This run uses the IHP SG13G2 PDK with a modified .lib file. The gates' delay, capacitance and power values were changed, so the results differ from those of the original IHP SG13G2. The other PDK files (.lef, .gds, wire RC) are unchanged.

## src/rtl/lab4_sys_mem_net_rr.sv

```systemverilog
// Four-port round-robin memory network: tags requests with the source core ID and steers responses back by that tag.
// Optional per-port accepted-request counters are enabled with `define LAB4_SYS_MEM_NET_STATS_EN.
package lab4_mem_msgs_pkg;

    typedef struct packed {
        logic [2:0]   msg_type;
        logic [7:0]   opaque;
        logic [31:0]  addr;
        logic [3:0]   len;
        logic [127:0] data;
    } mem_req_16B_t;

    typedef struct packed {
        logic [2:0]   msg_type;
        logic [7:0]   opaque;
        logic [1:0]   test;
        logic [3:0]   len;
        logic [127:0] data;
    } mem_resp_16B_t;

endpackage

module lab4_sys_mem_net_rr
    import lab4_mem_msgs_pkg::*;
#(
    parameter int p_num_ports      = 4,
    parameter int p_req_fifo_depth = 2
) (
    input  logic                   clk,
    input  logic                   reset,

    input  mem_req_16B_t           cache2net_reqstream_msg [p_num_ports],
    input  logic [p_num_ports-1:0] cache2net_reqstream_val,
    output logic [p_num_ports-1:0] cache2net_reqstream_rdy,

    output mem_resp_16B_t          cache2net_respstream_msg [p_num_ports],
    output logic [p_num_ports-1:0] cache2net_respstream_val,
    input  logic [p_num_ports-1:0] cache2net_respstream_rdy,

    output mem_req_16B_t           net2mem_reqstream_msg,
    output logic                   net2mem_reqstream_val,
    input  logic                   net2mem_reqstream_rdy,

    input  mem_resp_16B_t          net2mem_respstream_msg,
    input  logic                   net2mem_respstream_val,
    output logic                   net2mem_respstream_rdy
`ifdef LAB4_SYS_MEM_NET_STATS_EN
    ,
    output logic [31:0]            req_count [p_num_ports]
`endif
);

    localparam logic [1:0] c_fifo_full = 2'(p_req_fifo_depth);

    // Holds every ready low until the first clock edge after reset release.
    logic          running_reg;
    logic [1:0]    ptr_reg;

    mem_req_16B_t  fifo_mem_reg [p_req_fifo_depth];
    logic [0:0]    head_reg;
    logic [0:0]    tail_reg;
    logic [1:0]    count_reg;
    logic [1:0]    count_next;

    mem_resp_16B_t resp_msg_reg;
    logic [1:0]    dest_reg;
    logic          full_reg;

    logic          grant_val;
    logic [1:0]    grant_idx;
    logic [1:0]    cand;
    logic          can_accept;
    logic          enq;
    logic          deq;
    mem_req_16B_t  enq_msg;
    mem_resp_16B_t resp_out;
    logic          resp_accept;
    logic          resp_deliver;

    // Cores promise opaque < 64, so the top two bits are overwritten by the tag.
    logic [p_num_ports-1:0] unused_opaque_hi;

    always_comb begin
        grant_val = 1'b0;
        grant_idx = ptr_reg;
        cand      = '0;
        for (int i = 0; i < p_num_ports; i++) begin
            cand = ptr_reg + 2'(i);
            if (!grant_val && cache2net_reqstream_val[cand]) begin
                grant_val = 1'b1;
                grant_idx = cand;
            end
        end
    end

    assign can_accept = running_reg && (count_reg != c_fifo_full);
    assign enq        = can_accept && grant_val;
    assign deq        = (count_reg != 2'd0) && net2mem_reqstream_rdy;

    always_comb begin
        enq_msg        = cache2net_reqstream_msg[grant_idx];
        enq_msg.opaque = {grant_idx, cache2net_reqstream_msg[grant_idx].opaque[5:0]};
    end

    always_comb begin
        count_next = count_reg;
        case ({enq, deq})
            2'b10:   count_next = count_reg + 2'd1;
            2'b01:   count_next = count_reg - 2'd1;
            default: count_next = count_reg;
        endcase
    end

    assign net2mem_reqstream_val = (count_reg != 2'd0);
    assign net2mem_reqstream_msg = fifo_mem_reg[head_reg];

    assign resp_deliver           = full_reg && cache2net_respstream_rdy[dest_reg];
    assign net2mem_respstream_rdy = running_reg && (!full_reg || cache2net_respstream_rdy[dest_reg]);
    assign resp_accept            = net2mem_respstream_val && net2mem_respstream_rdy;

    always_comb begin
        resp_out             = resp_msg_reg;
        resp_out.opaque[7:6] = 2'b00;
    end

    generate
        for (genvar gi = 0; gi < p_num_ports; gi++) begin : g_port
            assign cache2net_reqstream_rdy[gi]  = enq && (grant_idx == 2'(gi));
            assign cache2net_respstream_val[gi] = full_reg && (dest_reg == 2'(gi));
            assign cache2net_respstream_msg[gi] = resp_out;
            assign unused_opaque_hi[gi]         = ^cache2net_reqstream_msg[gi].opaque[7:6];
        end
    endgenerate

    always_ff @(posedge clk or negedge reset) begin
        if (!reset) begin
            running_reg <= 1'b0;
            ptr_reg     <= 2'd0;
            head_reg    <= 1'b0;
            tail_reg    <= 1'b0;
            count_reg   <= 2'd0;
            dest_reg    <= 2'd0;
            full_reg    <= 1'b0;
        end else begin
            running_reg <= 1'b1;
            count_reg   <= count_next;
            if (enq) begin
                ptr_reg  <= grant_idx + 2'd1;
                tail_reg <= tail_reg + 1'b1;
            end
            if (deq) begin
                head_reg <= head_reg + 1'b1;
            end
            // A same-cycle refill keeps the register full for back-to-back responses.
            if (resp_accept) begin
                dest_reg <= net2mem_respstream_msg.opaque[7:6];
                full_reg <= 1'b1;
            end else if (resp_deliver) begin
                full_reg <= 1'b0;
            end
        end
    end

    // Payload storage carries no reset; validity lives in count_reg and full_reg.
    always_ff @(posedge clk) begin
        if (enq) begin
            fifo_mem_reg[tail_reg] <= enq_msg;
        end
        if (resp_accept) begin
            resp_msg_reg <= net2mem_respstream_msg;
        end
    end

`ifdef LAB4_SYS_MEM_NET_STATS_EN
    logic [31:0] req_count_reg [p_num_ports];

    generate
        for (genvar gi = 0; gi < p_num_ports; gi++) begin : g_stats
            always_ff @(posedge clk or negedge reset) begin
                if (!reset) begin
                    req_count_reg[gi] <= 32'd0;
                end else if (enq && (grant_idx == 2'(gi))) begin
                    req_count_reg[gi] <= req_count_reg[gi] + 32'd1;
                end
            end
            assign req_count[gi] = req_count_reg[gi];
        end
    endgenerate
`endif

endmodule

```

## config.mk

```make
export PLATFORM = ihp-sg13g2
export DESIGN_NAME = lab4_sys_mem_net_rr
export DESIGN_NICKNAME = d
export VERILOG_FILES = /design/src/rtl/lab4_sys_mem_net_rr.sv
export SDC_FILE = /design/constraint.sdc
export NUM_CORES = 1
export LEC_CHECK = 0
export BUFFER_PORTS_ARGS = -buffer_cell sg13g2_buf_2
export CORE_AREA = 30 30 529 532
export CTS_CLUSTER_SIZE = 8
export DETAILED_ROUTE_END_ITERATION = 16
export DIE_AREA = 0 0 559 562
export LIB_FILES = /design/modified/sg13g2_stdcell_typ_1p20V_25C.lib
export PLACE_DENSITY_LB_ADDON = 0.08
export RECOVER_POWER = 25
export SLEW_MARGIN = 20
export SYNTH_ARGS = -nofsm -noshare
export SYNTH_HDL_FRONTEND = slang
export SYNTH_SLANG_ARGS = --single-unit
```

## constraint.sdc

```tcl
create_clock -name clk -period 1.3 [get_ports clk]
set_input_delay 0.065 -clock clk [delete_from_list [all_inputs] [get_ports clk]]
set_output_delay 0.065 -clock clk [all_outputs]
set_load 0.05 [all_outputs]
```

## ihp-sg13g2_excerpts/config.mk

```make
# Excerpt of ihp-sg13g2/config.mk
# A value set with ?= is a default, which the design's own settings replace.
export DONT_USE_CELLS += \
sg13g2_lgcp_1 \
sg13g2_sighold \
sg13g2_slgcp_1 \
sg13g2_dfrbp_2
export IO_PLACER_V ?= Metal2
export IO_PLACER_H ?= Metal3
export MIN_ROUTING_LAYER    ?= Metal2
export MAX_ROUTING_LAYER    ?= Metal5
```

## ihp-sg13g2_excerpts/tech.lef

```lef
# Excerpt of ihp-sg13g2/lef/sg13g2_tech.lef
LAYER Metal1
  TYPE ROUTING ;
  DIRECTION HORIZONTAL ;
  PITCH 0.42 ;
  WIDTH 0.16 ;
END Metal1
LAYER Metal2
  TYPE ROUTING ;
  DIRECTION VERTICAL ;
  PITCH 0.48 ;
  WIDTH 0.20 ;
END Metal2
LAYER Metal3
  TYPE ROUTING ;
  DIRECTION HORIZONTAL ;
  PITCH 0.42 ;
  WIDTH 0.20 ;
END Metal3
LAYER Metal4
  TYPE ROUTING ;
  DIRECTION VERTICAL ;
  PITCH 0.48 ;
  WIDTH 0.20 ;
END Metal4
LAYER Metal5
  TYPE ROUTING ;
  DIRECTION HORIZONTAL ;
  PITCH 0.42 ;
  WIDTH 0.20 ;
END Metal5
# Excerpt of ihp-sg13g2/lef/sg13g2_stdcell.lef
SITE CoreSite
  CLASS CORE ;
  SIZE 0.48 BY 3.78 ;
END CoreSite
```

## ihp-sg13g2_excerpts/setRC.tcl

```tcl
# Excerpt of ihp-sg13g2/setRC.tcl
# Resistance in kohm and capacitance in pF, per um of wire. Final timing uses extracted values instead.
set_layer_rc -layer Metal2 -resistance 2.53519E-03 -capacitance 1.69121E-04
set_layer_rc -layer Metal3 -resistance 1.54329E-03 -capacitance 1.82832E-04
set_layer_rc -layer Metal4 -resistance 6.31424E-04 -capacitance 1.66454E-04
set_layer_rc -layer Metal5 -resistance 6.84051E-04 -capacitance 8.57431E-05
set_wire_rc -signal -resistance 2.07259E-03 -capacitance 1.73072E-04
set_wire_rc -clock -resistance 2.48603E-03 -capacitance 1.44812E-04
```

## ihp-sg13g2_excerpts/modified/cells.lib

```liberty
/* Modified .lib (not the original IHP SG13G2 values) */
/* Excerpt of the modified library that the flow read. Cells: for some kinds of gate, the type with
   the most total area after synthesis. Some cells of the worst setup path after synthesis are
   included. Some of that path's arcs have their delay table, with only the index points near the
   path's slews and loads. Where several tables fit an arc's edges, the slowest sets its delay;
   tables that set no delay on this path are left out. Further tables are examples, with their first
   few index points only. Everything else is left out. */
/* /design/modified/sg13g2_stdcell_typ_1p20V_25C.lib (modified) */
library (sg13g2_stdcell_typ_1p20V_25C) {
  delay_model : table_lookup;
  capacitive_load_unit (1,pf);
  leakage_power_unit : "1pW";
  time_unit : "1ns";
  voltage_unit : "1V";
  nom_voltage : 1.2;
  power_lut_template (POWER_7x7ds1) {
    variable_1 : input_transition_time;
    variable_2 : total_output_net_capacitance;
  }
  lu_table_template (TIMING_DELAY_7x7ds1) {
    variable_1 : input_net_transition;
    variable_2 : total_output_net_capacitance;
  }
  power_lut_template (passive_POWER_7x1ds1) {
    variable_1 : input_transition_time;
  }
  cell (sg13g2_a21oi_1) {
    area : 9.072;
    cell_leakage_power : 183.163;
    pin (Y) {
      direction : "output";
      function : "!((A1*A2)+B1)";
      timing () {
        related_pin : "B1";
        timing_sense : negative_unate;
        timing_type : combinational;
        when : "(A1 * !A2)";
        cell_fall (TIMING_DELAY_7x7ds1) {
          index_1 ("0.0186, 0.0966");
          index_2 ("0.001, 0.0234");
          values ( \
            "0.0249324, 0.0832755", \
            "0.0493343, 0.134986" \
          );
        }
      }
    }
    pin (A1) {
      direction : "input";
      capacitance : 0.00253169;
    }
    pin (A2) {
      direction : "input";
      capacitance : 0.00256157;
    }
    pin (B1) {
      direction : "input";
      capacitance : 0.00241776;
    }
  }
  cell (sg13g2_and2_1) {
    area : 9.072;
    cell_leakage_power : 126.601;
    pin (X) {
      direction : "output";
      function : "(A*B)";
      timing () {
        related_pin : "A";
        timing_sense : positive_unate;
        timing_type : combinational;
        cell_rise (TIMING_DELAY_7x7ds1) {
          index_1 ("0.0186, 0.0966");
          index_2 ("0.001, 0.0234");
          values ( \
            "0.0583418, 0.118872", \
            "0.0866687, 0.148056" \
          );
        }
      }
    }
    pin (A) {
      direction : "input";
      capacitance : 0.00302565;
    }
    pin (B) {
      direction : "input";
      capacitance : 0.00301798;
    }
  }
  cell (sg13g2_buf_1) {
    area : 7.2576;
    cell_leakage_power : 101.492;
    pin (X) {
      direction : "output";
      function : "A";
      internal_power () {
        related_pin : "A";
        rise_power (POWER_7x7ds1) {
          index_1 ("0.0186, 0.0966");
          index_2 ("0.001, 0.0234");
          values ( \
            "0.00365723, 0.00391963", \
            "0.00348355, 0.00369863" \
          );
        }
      }
    }
    pin (A) {
      direction : "input";
      capacitance : 0.00242183;
    }
  }
  cell (sg13g2_buf_4) {
    area : 14.5152;
    pin (X) {
      direction : "output";
      function : "A";
      timing () {
        related_pin : "A";
        timing_sense : positive_unate;
        timing_type : combinational;
        cell_fall (TIMING_DELAY_7x7ds1) {
          index_1 ("0.0186, 0.0966");
          index_2 ("0.001, 0.0936");
          values ( \
            "0.0774313, 0.157041", \
            "0.123808, 0.204668" \
          );
        }
      }
    }
    pin (A) {
      direction : "input";
      capacitance : 0.0039613;
    }
  }
  cell (sg13g2_buf_8) {
    area : 23.5872;
    pin (X) {
      direction : "output";
      function : "A";
      timing () {
        related_pin : "A";
        timing_sense : positive_unate;
        timing_type : combinational;
        cell_fall (TIMING_DELAY_7x7ds1) {
          index_1 ("0.0186, 0.0966");
          index_2 ("0.001, 0.1872, 0.312");
          values ( \
            "0.0781706, 0.159444, 0.203734", \
            "0.124246, 0.207019, 0.251384" \
          );
        }
      }
    }
    pin (A) {
      direction : "input";
      capacitance : 0.00916538;
    }
  }
  cell (sg13g2_dfrbpq_1) {
    area : 48.9888;
    cell_leakage_power : 633.04;
    pin (Q) {
      direction : "output";
      function : "IQ";
      timing () {
        related_pin : "CLK";
        timing_sense : non_unate;
        timing_type : rising_edge;
        cell_fall (TIMING_DELAY_7x7ds1) {
          index_1 ("0.0186, 0.0966");
          index_2 ("0.001, 0.0234");
          values ( \
            "0.158914, 0.215392", \
            "0.197651, 0.254259" \
          );
        }
      }
    }
    pin (CLK) {
      direction : "input";
      capacitance : 0.00285277;
      internal_power () {
        rise_power (passive_POWER_7x1ds1) {
          index_1 ("0.0186, 0.0966, 0.174");
          values ( \
            "0.0113782, 0.0109803, 0.0110075" \
          );
        }
      }
    }
    pin (D) {
      direction : "input";
      capacitance : 0.00146221;
    }
    pin (RESET_B) {
      direction : "input";
      capacitance : 0.00523926;
    }
    ff (IQ,IQN) {
      clear : "RESET_B'";
      clocked_on : "CLK";
      next_state : "D";
    }
  }
  cell (sg13g2_inv_1) {
    area : 5.4432;
    cell_leakage_power : 86.9444;
    pin (Y) {
      direction : "output";
      function : "!(A)";
      timing () {
        related_pin : "A";
        timing_sense : negative_unate;
        timing_type : combinational;
        cell_rise (TIMING_DELAY_7x7ds1) {
          index_1 ("0.0186, 0.0966");
          index_2 ("0.001, 0.0234, 0.039");
          values ( \
            "0.0158348, 0.0653706, 0.0986655", \
            "0.0306717, 0.0980818, 0.132703" \
          );
        }
      }
    }
    pin (A) {
      direction : "input";
      capacitance : 0.00346961;
    }
  }
  cell (sg13g2_mux2_1) {
    area : 18.144;
    cell_leakage_power : 327.631;
    pin (X) {
      direction : "output";
      function : "(!S*A0)+(S*A1)";
      timing () {
        related_pin : "A0";
        timing_sense : positive_unate;
        timing_type : combinational;
        cell_rise (TIMING_DELAY_7x7ds1) {
          index_1 ("0.0186, 0.0966, 0.174");
          index_2 ("0.001, 0.0234, 0.039");
          values ( \
            "0.0777625, 0.147273, 0.190965", \
            "0.112718, 0.182556, 0.226343", \
            "0.136505, 0.207222, 0.25115" \
          );
        }
      }
      internal_power () {
        related_pin : "S";
        rise_power (POWER_7x7ds1) {
          index_1 ("0.0186, 0.0966, 0.174");
          index_2 ("0.001, 0.0234");
          values ( \
            "0.00744295, 0.00775504", \
            "0.00736805, 0.00766432", \
            "0.00734247, 0.00758068" \
          );
        }
      }
    }
    pin (A0) {
      direction : "input";
      capacitance : 0.00272494;
    }
    pin (A1) {
      direction : "input";
      capacitance : 0.00282692;
    }
    pin (S) {
      direction : "input";
      capacitance : 0.0049493;
    }
  }
  cell (sg13g2_nand2_1) {
    area : 7.2576;
    cell_leakage_power : 101.557;
    pin (Y) {
      direction : "output";
      function : "!(A*B)";
      timing () {
        related_pin : "A";
        timing_sense : negative_unate;
        timing_type : combinational;
        cell_rise (TIMING_DELAY_7x7ds1) {
          index_1 ("0.0186, 0.0966");
          index_2 ("0.001, 0.0234");
          values ( \
            "0.0165841, 0.063408", \
            "0.0319051, 0.0945445" \
          );
        }
      }
    }
    pin (A) {
      direction : "input";
      capacitance : 0.00253962;
    }
    pin (B) {
      direction : "input";
      capacitance : 0.00262075;
    }
  }
  cell (sg13g2_nor3_1) {
    area : 9.072;
    cell_leakage_power : 76.0673;
    pin (Y) {
      direction : "output";
      function : "!(A+B+C)";
      timing () {
        related_pin : "A";
        timing_sense : negative_unate;
        timing_type : combinational;
        cell_rise (TIMING_DELAY_7x7ds1) {
          index_1 ("0.0186, 0.0966");
          index_2 ("0.039, 0.0648");
          values ( \
            "0.527542, 0.816037", \
            "0.563139, 0.852645" \
          );
        }
      }
    }
    pin (A) {
      direction : "input";
      capacitance : 0.00280021;
    }
    pin (B) {
      direction : "input";
      capacitance : 0.0028107;
    }
    pin (C) {
      direction : "input";
      capacitance : 0.00269585;
    }
  }
  cell (sg13g2_o21ai_1) {
    area : 9.072;
    cell_leakage_power : 216.554;
    pin (Y) {
      direction : "output";
      function : "!((A1+A2)*B1)";
      timing () {
        related_pin : "A1";
        timing_sense : negative_unate;
        timing_type : combinational;
        cell_rise (TIMING_DELAY_7x7ds1) {
          index_1 ("0.0186, 0.0966");
          index_2 ("0.001, 0.0234, 0.039");
          values ( \
            "0.0634994, 0.212446, 0.314435", \
            "0.0905809, 0.24323, 0.345488" \
          );
        }
      }
    }
    pin (A1) {
      direction : "input";
      capacitance : 0.00323669;
    }
    pin (A2) {
      direction : "input";
      capacitance : 0.00320698;
    }
    pin (B1) {
      direction : "input";
      capacitance : 0.00308124;
    }
  }
  cell (sg13g2_or2_1) {
    area : 9.072;
    cell_leakage_power : 156.257;
    pin (X) {
      direction : "output";
      function : "(A+B)";
      timing () {
        related_pin : "A";
        timing_sense : positive_unate;
        timing_type : combinational;
        cell_rise (TIMING_DELAY_7x7ds1) {
          index_1 ("0.0186, 0.0966");
          index_2 ("0.001, 0.0234, 0.039");
          values ( \
            "0.0535484, 0.116224, 0.157485", \
            "0.0888539, 0.152027, 0.193338" \
          );
        }
      }
    }
    pin (A) {
      direction : "input";
      capacitance : 0.00204906;
    }
    pin (B) {
      direction : "input";
      capacitance : 0.00190661;
    }
  }
  cell (sg13g2_tiehi) {
    area : 7.2576;
    cell_leakage_power : 51.6788;
    pin (L_HI) {
      direction : "output";
      function : "1";
    }
  }
  cell (sg13g2_xnor2_1) {
    area : 14.5152;
    cell_leakage_power : 169.447;
    pin (Y) {
      direction : "output";
      function : "!(A^B)";
      timing () {
        related_pin : "A";
        timing_sense : non_unate;
        timing_type : combinational;
        cell_rise (TIMING_DELAY_7x7ds1) {
          index_1 ("0.0186, 0.0966, 0.174");
          index_2 ("0.001, 0.0234, 0.039");
          values ( \
            "0.0397092, 0.136083, 0.201733", \
            "0.0598146, 0.159566, 0.225482", \
            "0.0723045, 0.179848, 0.246333" \
          );
        }
      }
    }
    pin (A) {
      direction : "input";
      capacitance : 0.00444121;
    }
    pin (B) {
      direction : "input";
      capacitance : 0.00401976;
    }
  }
}
```

Results with the modified .lib:
Word level (Yosys, flattened, before mapping)

Memory sizes are Yosys's and may differ from the RTL's.
Cells that the tools add are included.

Register bits: 153
Memory bits (writable): 350
Input bits: 857
Memories: 1

Add/subtract/negate cells: 8
Magnitude comparators: 6
Eq/ne operators: 9
Mux-type cells: 25
Bitwise logic cells: 1
Reductions and logical operators: 27

Memories:

| name         | depth | bits a word | rd ports | clocked after memory_dff | wr ports | line | source |
|---|---|---|---|---|---|---|---|
| fifo_mem_reg | 2     | 175         | 1        | 0                        | 1        | 59   | `mem_req_16B_t fifo_mem_reg [p_req_fifo_depth];` |

Operator list:

| operator              | count |
|---|---|
| $bmux W175 S2         | 1 |
| $mux W175             | 2 |
| $logic_and A1 B1 Y1   | 17 |
| $lt A2 B3 Y1 const B  | 5 |
| $mux W1               | 13 |
| $bmux W1 S2           | 5 |
| $eq A2 B2 Y1 const B  | 5 |
| $add A2 B1 Y2 const B | 3 |
| $eq A2 B1 Y1 const B  | 3 |
| $mux W2               | 3 |
| $reduce_bool A2 Y1    | 3 |
| $add A2 B2 Y2 const B | 2 |
| $logic_not A1 Y1      | 4 |
| $logic_not A2 Y1      | 2 |
| $pmux W2 S2           | 1 |
| $ge A3 B3 Y1 const B  | 1 |
| $not A2 Y3            | 1 |
| $add A1 B1 Y1 const B | 2 |
| $ne A2 B2 Y1 const B  | 1 |
| $sub A2 B1 Y2 const B | 1 |
| $logic_or A1 B1 Y1    | 1 |

Logic depth before layout (Yosys ltp)

Depth in word-level cells: 16
Depth in mapped cells: 10

Worst setup path before layout

No wires, ideal clock.

Path type: reg2out
Start: register ptr_reg[1]
End: output port cache2net_reqstream_rdy[0]
Arrival time: 1,595 ps
Slack: -360 ps
Stages on the path, launching flop included: 9
Buffers on the path: 4
Path through: dfrbpq_1 buf_4 nor3_1 a21oi_1 a21o_1 buf_8 buf_8 buf_4 nor3_1

Word-level cells in the longest chain between the ends: 14
Elaborated cells on any way between the ends: 27

Ends and longest elaborated chain:

| element                                                                | line | source |
|---|---|---|
| start: declaration                                                     | 57   | `logic [1:0] ptr_reg;` |
| start signal: assignment                                               | 148  | `ptr_reg <= grant_idx + 2'd1;` |
| parallel branches: the longest is 13 deep, another holds $add A2 B1 Y2 | --   |  |
| $logic_and A1 B1 Y1 (*)                                                | 128  | `assign cache2net_reqstream_rdy[gi] = enq && (grant_idx == 2'(gi));` |
| end: declaration                                                       | 34   | `output logic [p_num_ports-1:0] cache2net_reqstream_rdy,` |

Every way passes the cells marked *. The select of a mux whose other input is x is not followed.

Worst setup path after layout

Start: register ptr_reg[1]
End: memory fifo_mem_reg[0][10] in the netlist's numbering

Word-level cells in the longest chain between the ends: 16
Elaborated cells on any way between the ends: 31

Ends and longest elaborated chain:

| element                                                                | line |
|---|---|
| parallel branches: the longest is 16 deep, another holds $add A2 B1 Y2 | -- |
| end: declaration                                                       | 59 |

Parallel ways; which one is timed is not known. The select of a mux whose other input is x is not followed.

Cells and area after synthesis, for the excerpt's cell types

Cells by type:

| cell type                     | count | area (µm²) |
|---|---|---|
| dfrbpq_1                      | 503   | 24,641.4 |
| mux2_1                        | 668   | 12,120.2 |
| buf_1                         | 457   | 3,316.7 |
| buf_8                         | 49    | 1,155.8 |
| buf_4                         | 36    | 522.5 |
| nor3_1                        | 8     | 72.6 |
| o21ai_1                       | 8     | 72.6 |
| xnor2_1                       | 5     | 72.6 |
| nand2_1                       | 7     | 50.8 |
| inv_1                         | 8     | 43.5 |
| a21oi_1                       | 3     | 27.2 |
| and2_1                        | 3     | 27.2 |
| or2_1                         | 3     | 27.2 |
| tiehi                         | 1     | 7.3 |
| types not in the excerpt (15) | 219   | 7,159.6 |
| all cells                     | 1,978 | 49,317.2 |

Worst setup path after synthesis, arc by arc

No wires, ideal clock.

Path type: reg2out
Clock arrival at the launching flip-flop: 0.0000 ns

Arcs:

| cell type | timing arc | transitions  | input slew (ns) | output load (pF) | cell delay (ns) |
|---|---|---|---|---|---|
| dfrbpq_1  | CLK -> Q   | rise -> fall | 0.0000          | 0.0038           | 0.1567 |
| buf_4     | A -> X     | fall -> fall | 0.0232          | 0.0192           | 0.0959 |
| nor3_1    | C -> Y     | fall -> rise | 0.0370          | 0.0025           | 0.0949 |
| a21oi_1   | B1 -> Y    | rise -> fall | 0.0944          | 0.0074           | 0.0727 |
| a21o_1    | A2 -> X    | fall -> fall | 0.0743          | 0.0090           | 0.1636 |
| buf_8     | A -> X     | fall -> fall | 0.0508          | 0.0173           | 0.1044 |
| buf_8     | A -> X     | fall -> fall | 0.0288          | 0.0575           | 0.1089 |
| buf_4     | A -> X     | fall -> fall | 0.0460          | 0.0421           | 0.1292 |
| nor3_1    | A -> Y     | fall -> rise | 0.0582          | 0.0500           | 0.6688 |

Arrival time: 1.5952 ns
Required time: 1.2350 ns
Slack: -0.3602 ns

Results with the modified .lib:
==> impl_metrics.ini <==
[status]
outcome = finished, violations left
failed_checks = fanout limit, setup timing

[finish]
area_delta_synth_final_pct = 79.38
nets = 5554
largest_reg_flops = 350
fin_area_mm2 = 0.08847
drive_above_1_share = 0.3954

[yosys]
synth_xor_area_frac = 0.001472
synth_compound_area_frac = 0.002795
synth_area_mm2 = 0.04932
synth_seq_cells = 503
synth_comb_area_leader = multiplexers
synth_cell_type_count = 29
synthSimpleGateAreaFrac = 0.006806
synth.most_common_cell = mux2_1
netlist.area_leader.share = 0.4997
synth_area_leader_cell = dfrbpq_1
synth_area_leaders = dfrbpq_1 50%, mux2_1 25%, mux4_1 13%
yosysSeqAreaShare = 0.4997
synthTopCellsByCount = 668 x mux2_1, 503 x dfrbpq_1, 457 x buf_1
synthMuxAreaShare = 0.3802
synth_ff_type = dfrbpq_1
avgSynthCellArea_um2 = 24.93
yosys_warnings = 1
syn_inst = 1978

[route]
detail_route.wl_per_cell_um = 47.72
via_per_inst = 5.132
dr.pass1.iters = 4
drt_iter0_drc = 1186
vias = 24110
ant_nets = 0
wl_um = 224200
drc = 0

[sta]
worstMarginPinSlew_ns = 0.3608
relSlewSlack = 0.8561
period_minus_slack_ns = 1.761
fanout_violations = 1
fin_crit_sh = 1.354
setup_viol = 660
hold_slack_ns = 0.06969
fmax_ghz = 0.5680
fin_ws_ns = -0.4605
slew_viol_final = 0
skew_ns = 0.009951
rsz0062_at_grt = yes
hold_viol_final = 0

[setup_path]
cp_data_arrival_time_ns = 2.09
path_class = reg2reg
worstSetupStartpointType = flop
slowest_delay_ns = 0.24
crit_path_top_delay_cell = mux4_1
path_common_cell = buf_8
rrSetupSlack_ns = -0.46
crit_required_ns = 1.63
cp_max_fo = 8
endpoint_kind = flop
cp_cell_sequence = buf_8, a21oi_2, a21o_2, buf_1, buf_8, buf_8, buf_4, mux4_1, mux2_1

[clock_tree]
cts.sinks = 503
cts_tree = built
cts_buffers = 80
cts_root_buffer = buf_16
h-tree-depth = 4
clk_pin_slew_worst_paths_ns = 0.03
clk_latency_ns = 0.45
cts_buffer_depth = 3

[floorplan]
die_h_um = 562
die-area_mm2 = 0.3142
ios = 1622
core_mm2 = 0.2488
start_util = 0.1982
num_rows = 132
taps = 0
die_width_um = 559

[global_routing]
grt.total_usage = 0.08838
metal2_usage = 0.2010
metal4_usage = 0.003204
grt_max_degree = 17
grt_antenna_before_repair = 0
grt_pass1_wl_um = 289600
grt_pass1_vias = 27780
busiest_layer = Metal2
metal3_usage = 0.1533
grt_overflow_total = 0

[pwr]
p_sw_frac = 0.4065
comb_power_share = 0.531
vdd_ir_drop_max_uv = 22110
power_frac_clock = 0.113
p_seq_frac = 0.356
p_int_mw = 58.06
cellPowerDensity_mw_per_mm2 = 1106
finalPower_mw = 97.83
switchingPower_mw = 39.77
p_leak_nw = 10010

[placed_design]
numPortBuffers = 1605
post-dp-hpwl_um = 186000
dpl-instance-area_mm2 = 0.06685
pre_cts_slack_ns = -0.6651
gp_congestion = 0.6619

[run]
max-cap-violations = 0

[min_path]
hold_path.class = in2reg
-- timing repair --
item                                    4_1_cts  5_1_grt
pin swaps                                     7        4
gates resized for setup                     228      324
hold buffers                                778       16
hold endpoints to repair                    492       20
setup buffers                                32       19
endpoints found under the setup margin      725      779
-- metrics by stage --
step	util	setup TNS, ns	cells
after global placement	0.2686	-174.09	3775
after detailed placement	0.2686	-169.82	3777
after CTS	0.3434	-213.02	4666
after floorplan	-	-10.20	2478
after global routing	0.3555	-278.93	4697
final	0.3555	-144.92	4698
-- cell usage in the layout (no fill, tap or decap), drive strengths merged, types with 2 or more instances in the layout --
| master | Yosys | layout |
|---|---|---|
| nand2 | 7 | 7 |
| nor2b | 4 | 4 |
| dfrbpq | 503 | 503 |
| o21ai | 8 | 8 |
| xnor2 | 5 | 5 |
| mux2 | 668 | 668 |
| inv | 8 | 8 |
| dlygate4sd3 | 0 | 794 |
| nor3 | 8 | 8 |
| and2 | 3 | 3 |
| mux4 | 174 | 174 |
| tielo | 1 | 8 |
| buf | 566 | 1991 |
| nor2 | 7 | 7 |
| or2 | 3 | 3 |
| tiehi | 1 | 494 |
| nand2b | 2 | 2 |
| a21oi | 4 | 4 |
-- metal layers --
metal | vias to the layer above | wire [um] | part of all wire
Metal5 | - | 5 | 0.000022
Metal4 | 8 | 4319 | 0.019
Metal3 | 358 | 106500 | 0.47
Metal2 | 11470 | 113400 | 0.51
Metal1 | 12280 | - | -
-- final timing paths --
path / cells after the start / endpoint / from
hold reg to reg: 2 / fifo_mem_reg[1][170] / fifo_mem_reg[1][170]
setup / recovery: 9 / fifo_mem_reg[0][10] / ptr_reg[1]
min in group asynchronous: 2 / head_reg / reset
max in group asynchronous: 3 / ptr_reg[0] / reset
hold / removal: 3 / fifo_mem_reg[0][101] / cache2net_reqstream_msg[101]
setup reg to reg: 9 / fifo_mem_reg[0][10] / ptr_reg[1]
-- cell type report --
class                           instances  area, um^2
Sequential cell                       503       24650
Multi-Input combinational cell        899       19370
Timing Repair Buffer                 2703       37070
Tie cell                              502        3643
Inverter                                8       43.55
Antenna cell                            1       5.443
Clock buffer                           82        3683
Fill cell                           15370      160400
-- power groups by stage --
stage,sequential (mW),combinational [mW],clock [mW]
after floorplan,35.4,29.6,0
after global placement,35.2,45.4,0
after detailed placement,35.2,45.2,0
after CTS,35.0,49.0,11.4
after global routing,35.6,55.0,12.1
final,34.9,52.0,11.0
-- worst max-delay path, delay by kind of cell (launching register included) --
family,cells,cell delay [ns]
buffers and inverters,5,0.76
DFF,1,0.22
AOI/OAI and AO/OA,2,0.26
muxes,2,0.38
-- cells by family after synthesis --
kind of cell,after synthesis
muxes,842
buffers and inverters,574
other,2
AOI/OAI and AO/OA,14
and+or+nand+nor,38
DFF,503
xor gates and xnor gates,5
(Power assumes the default switching activity.)
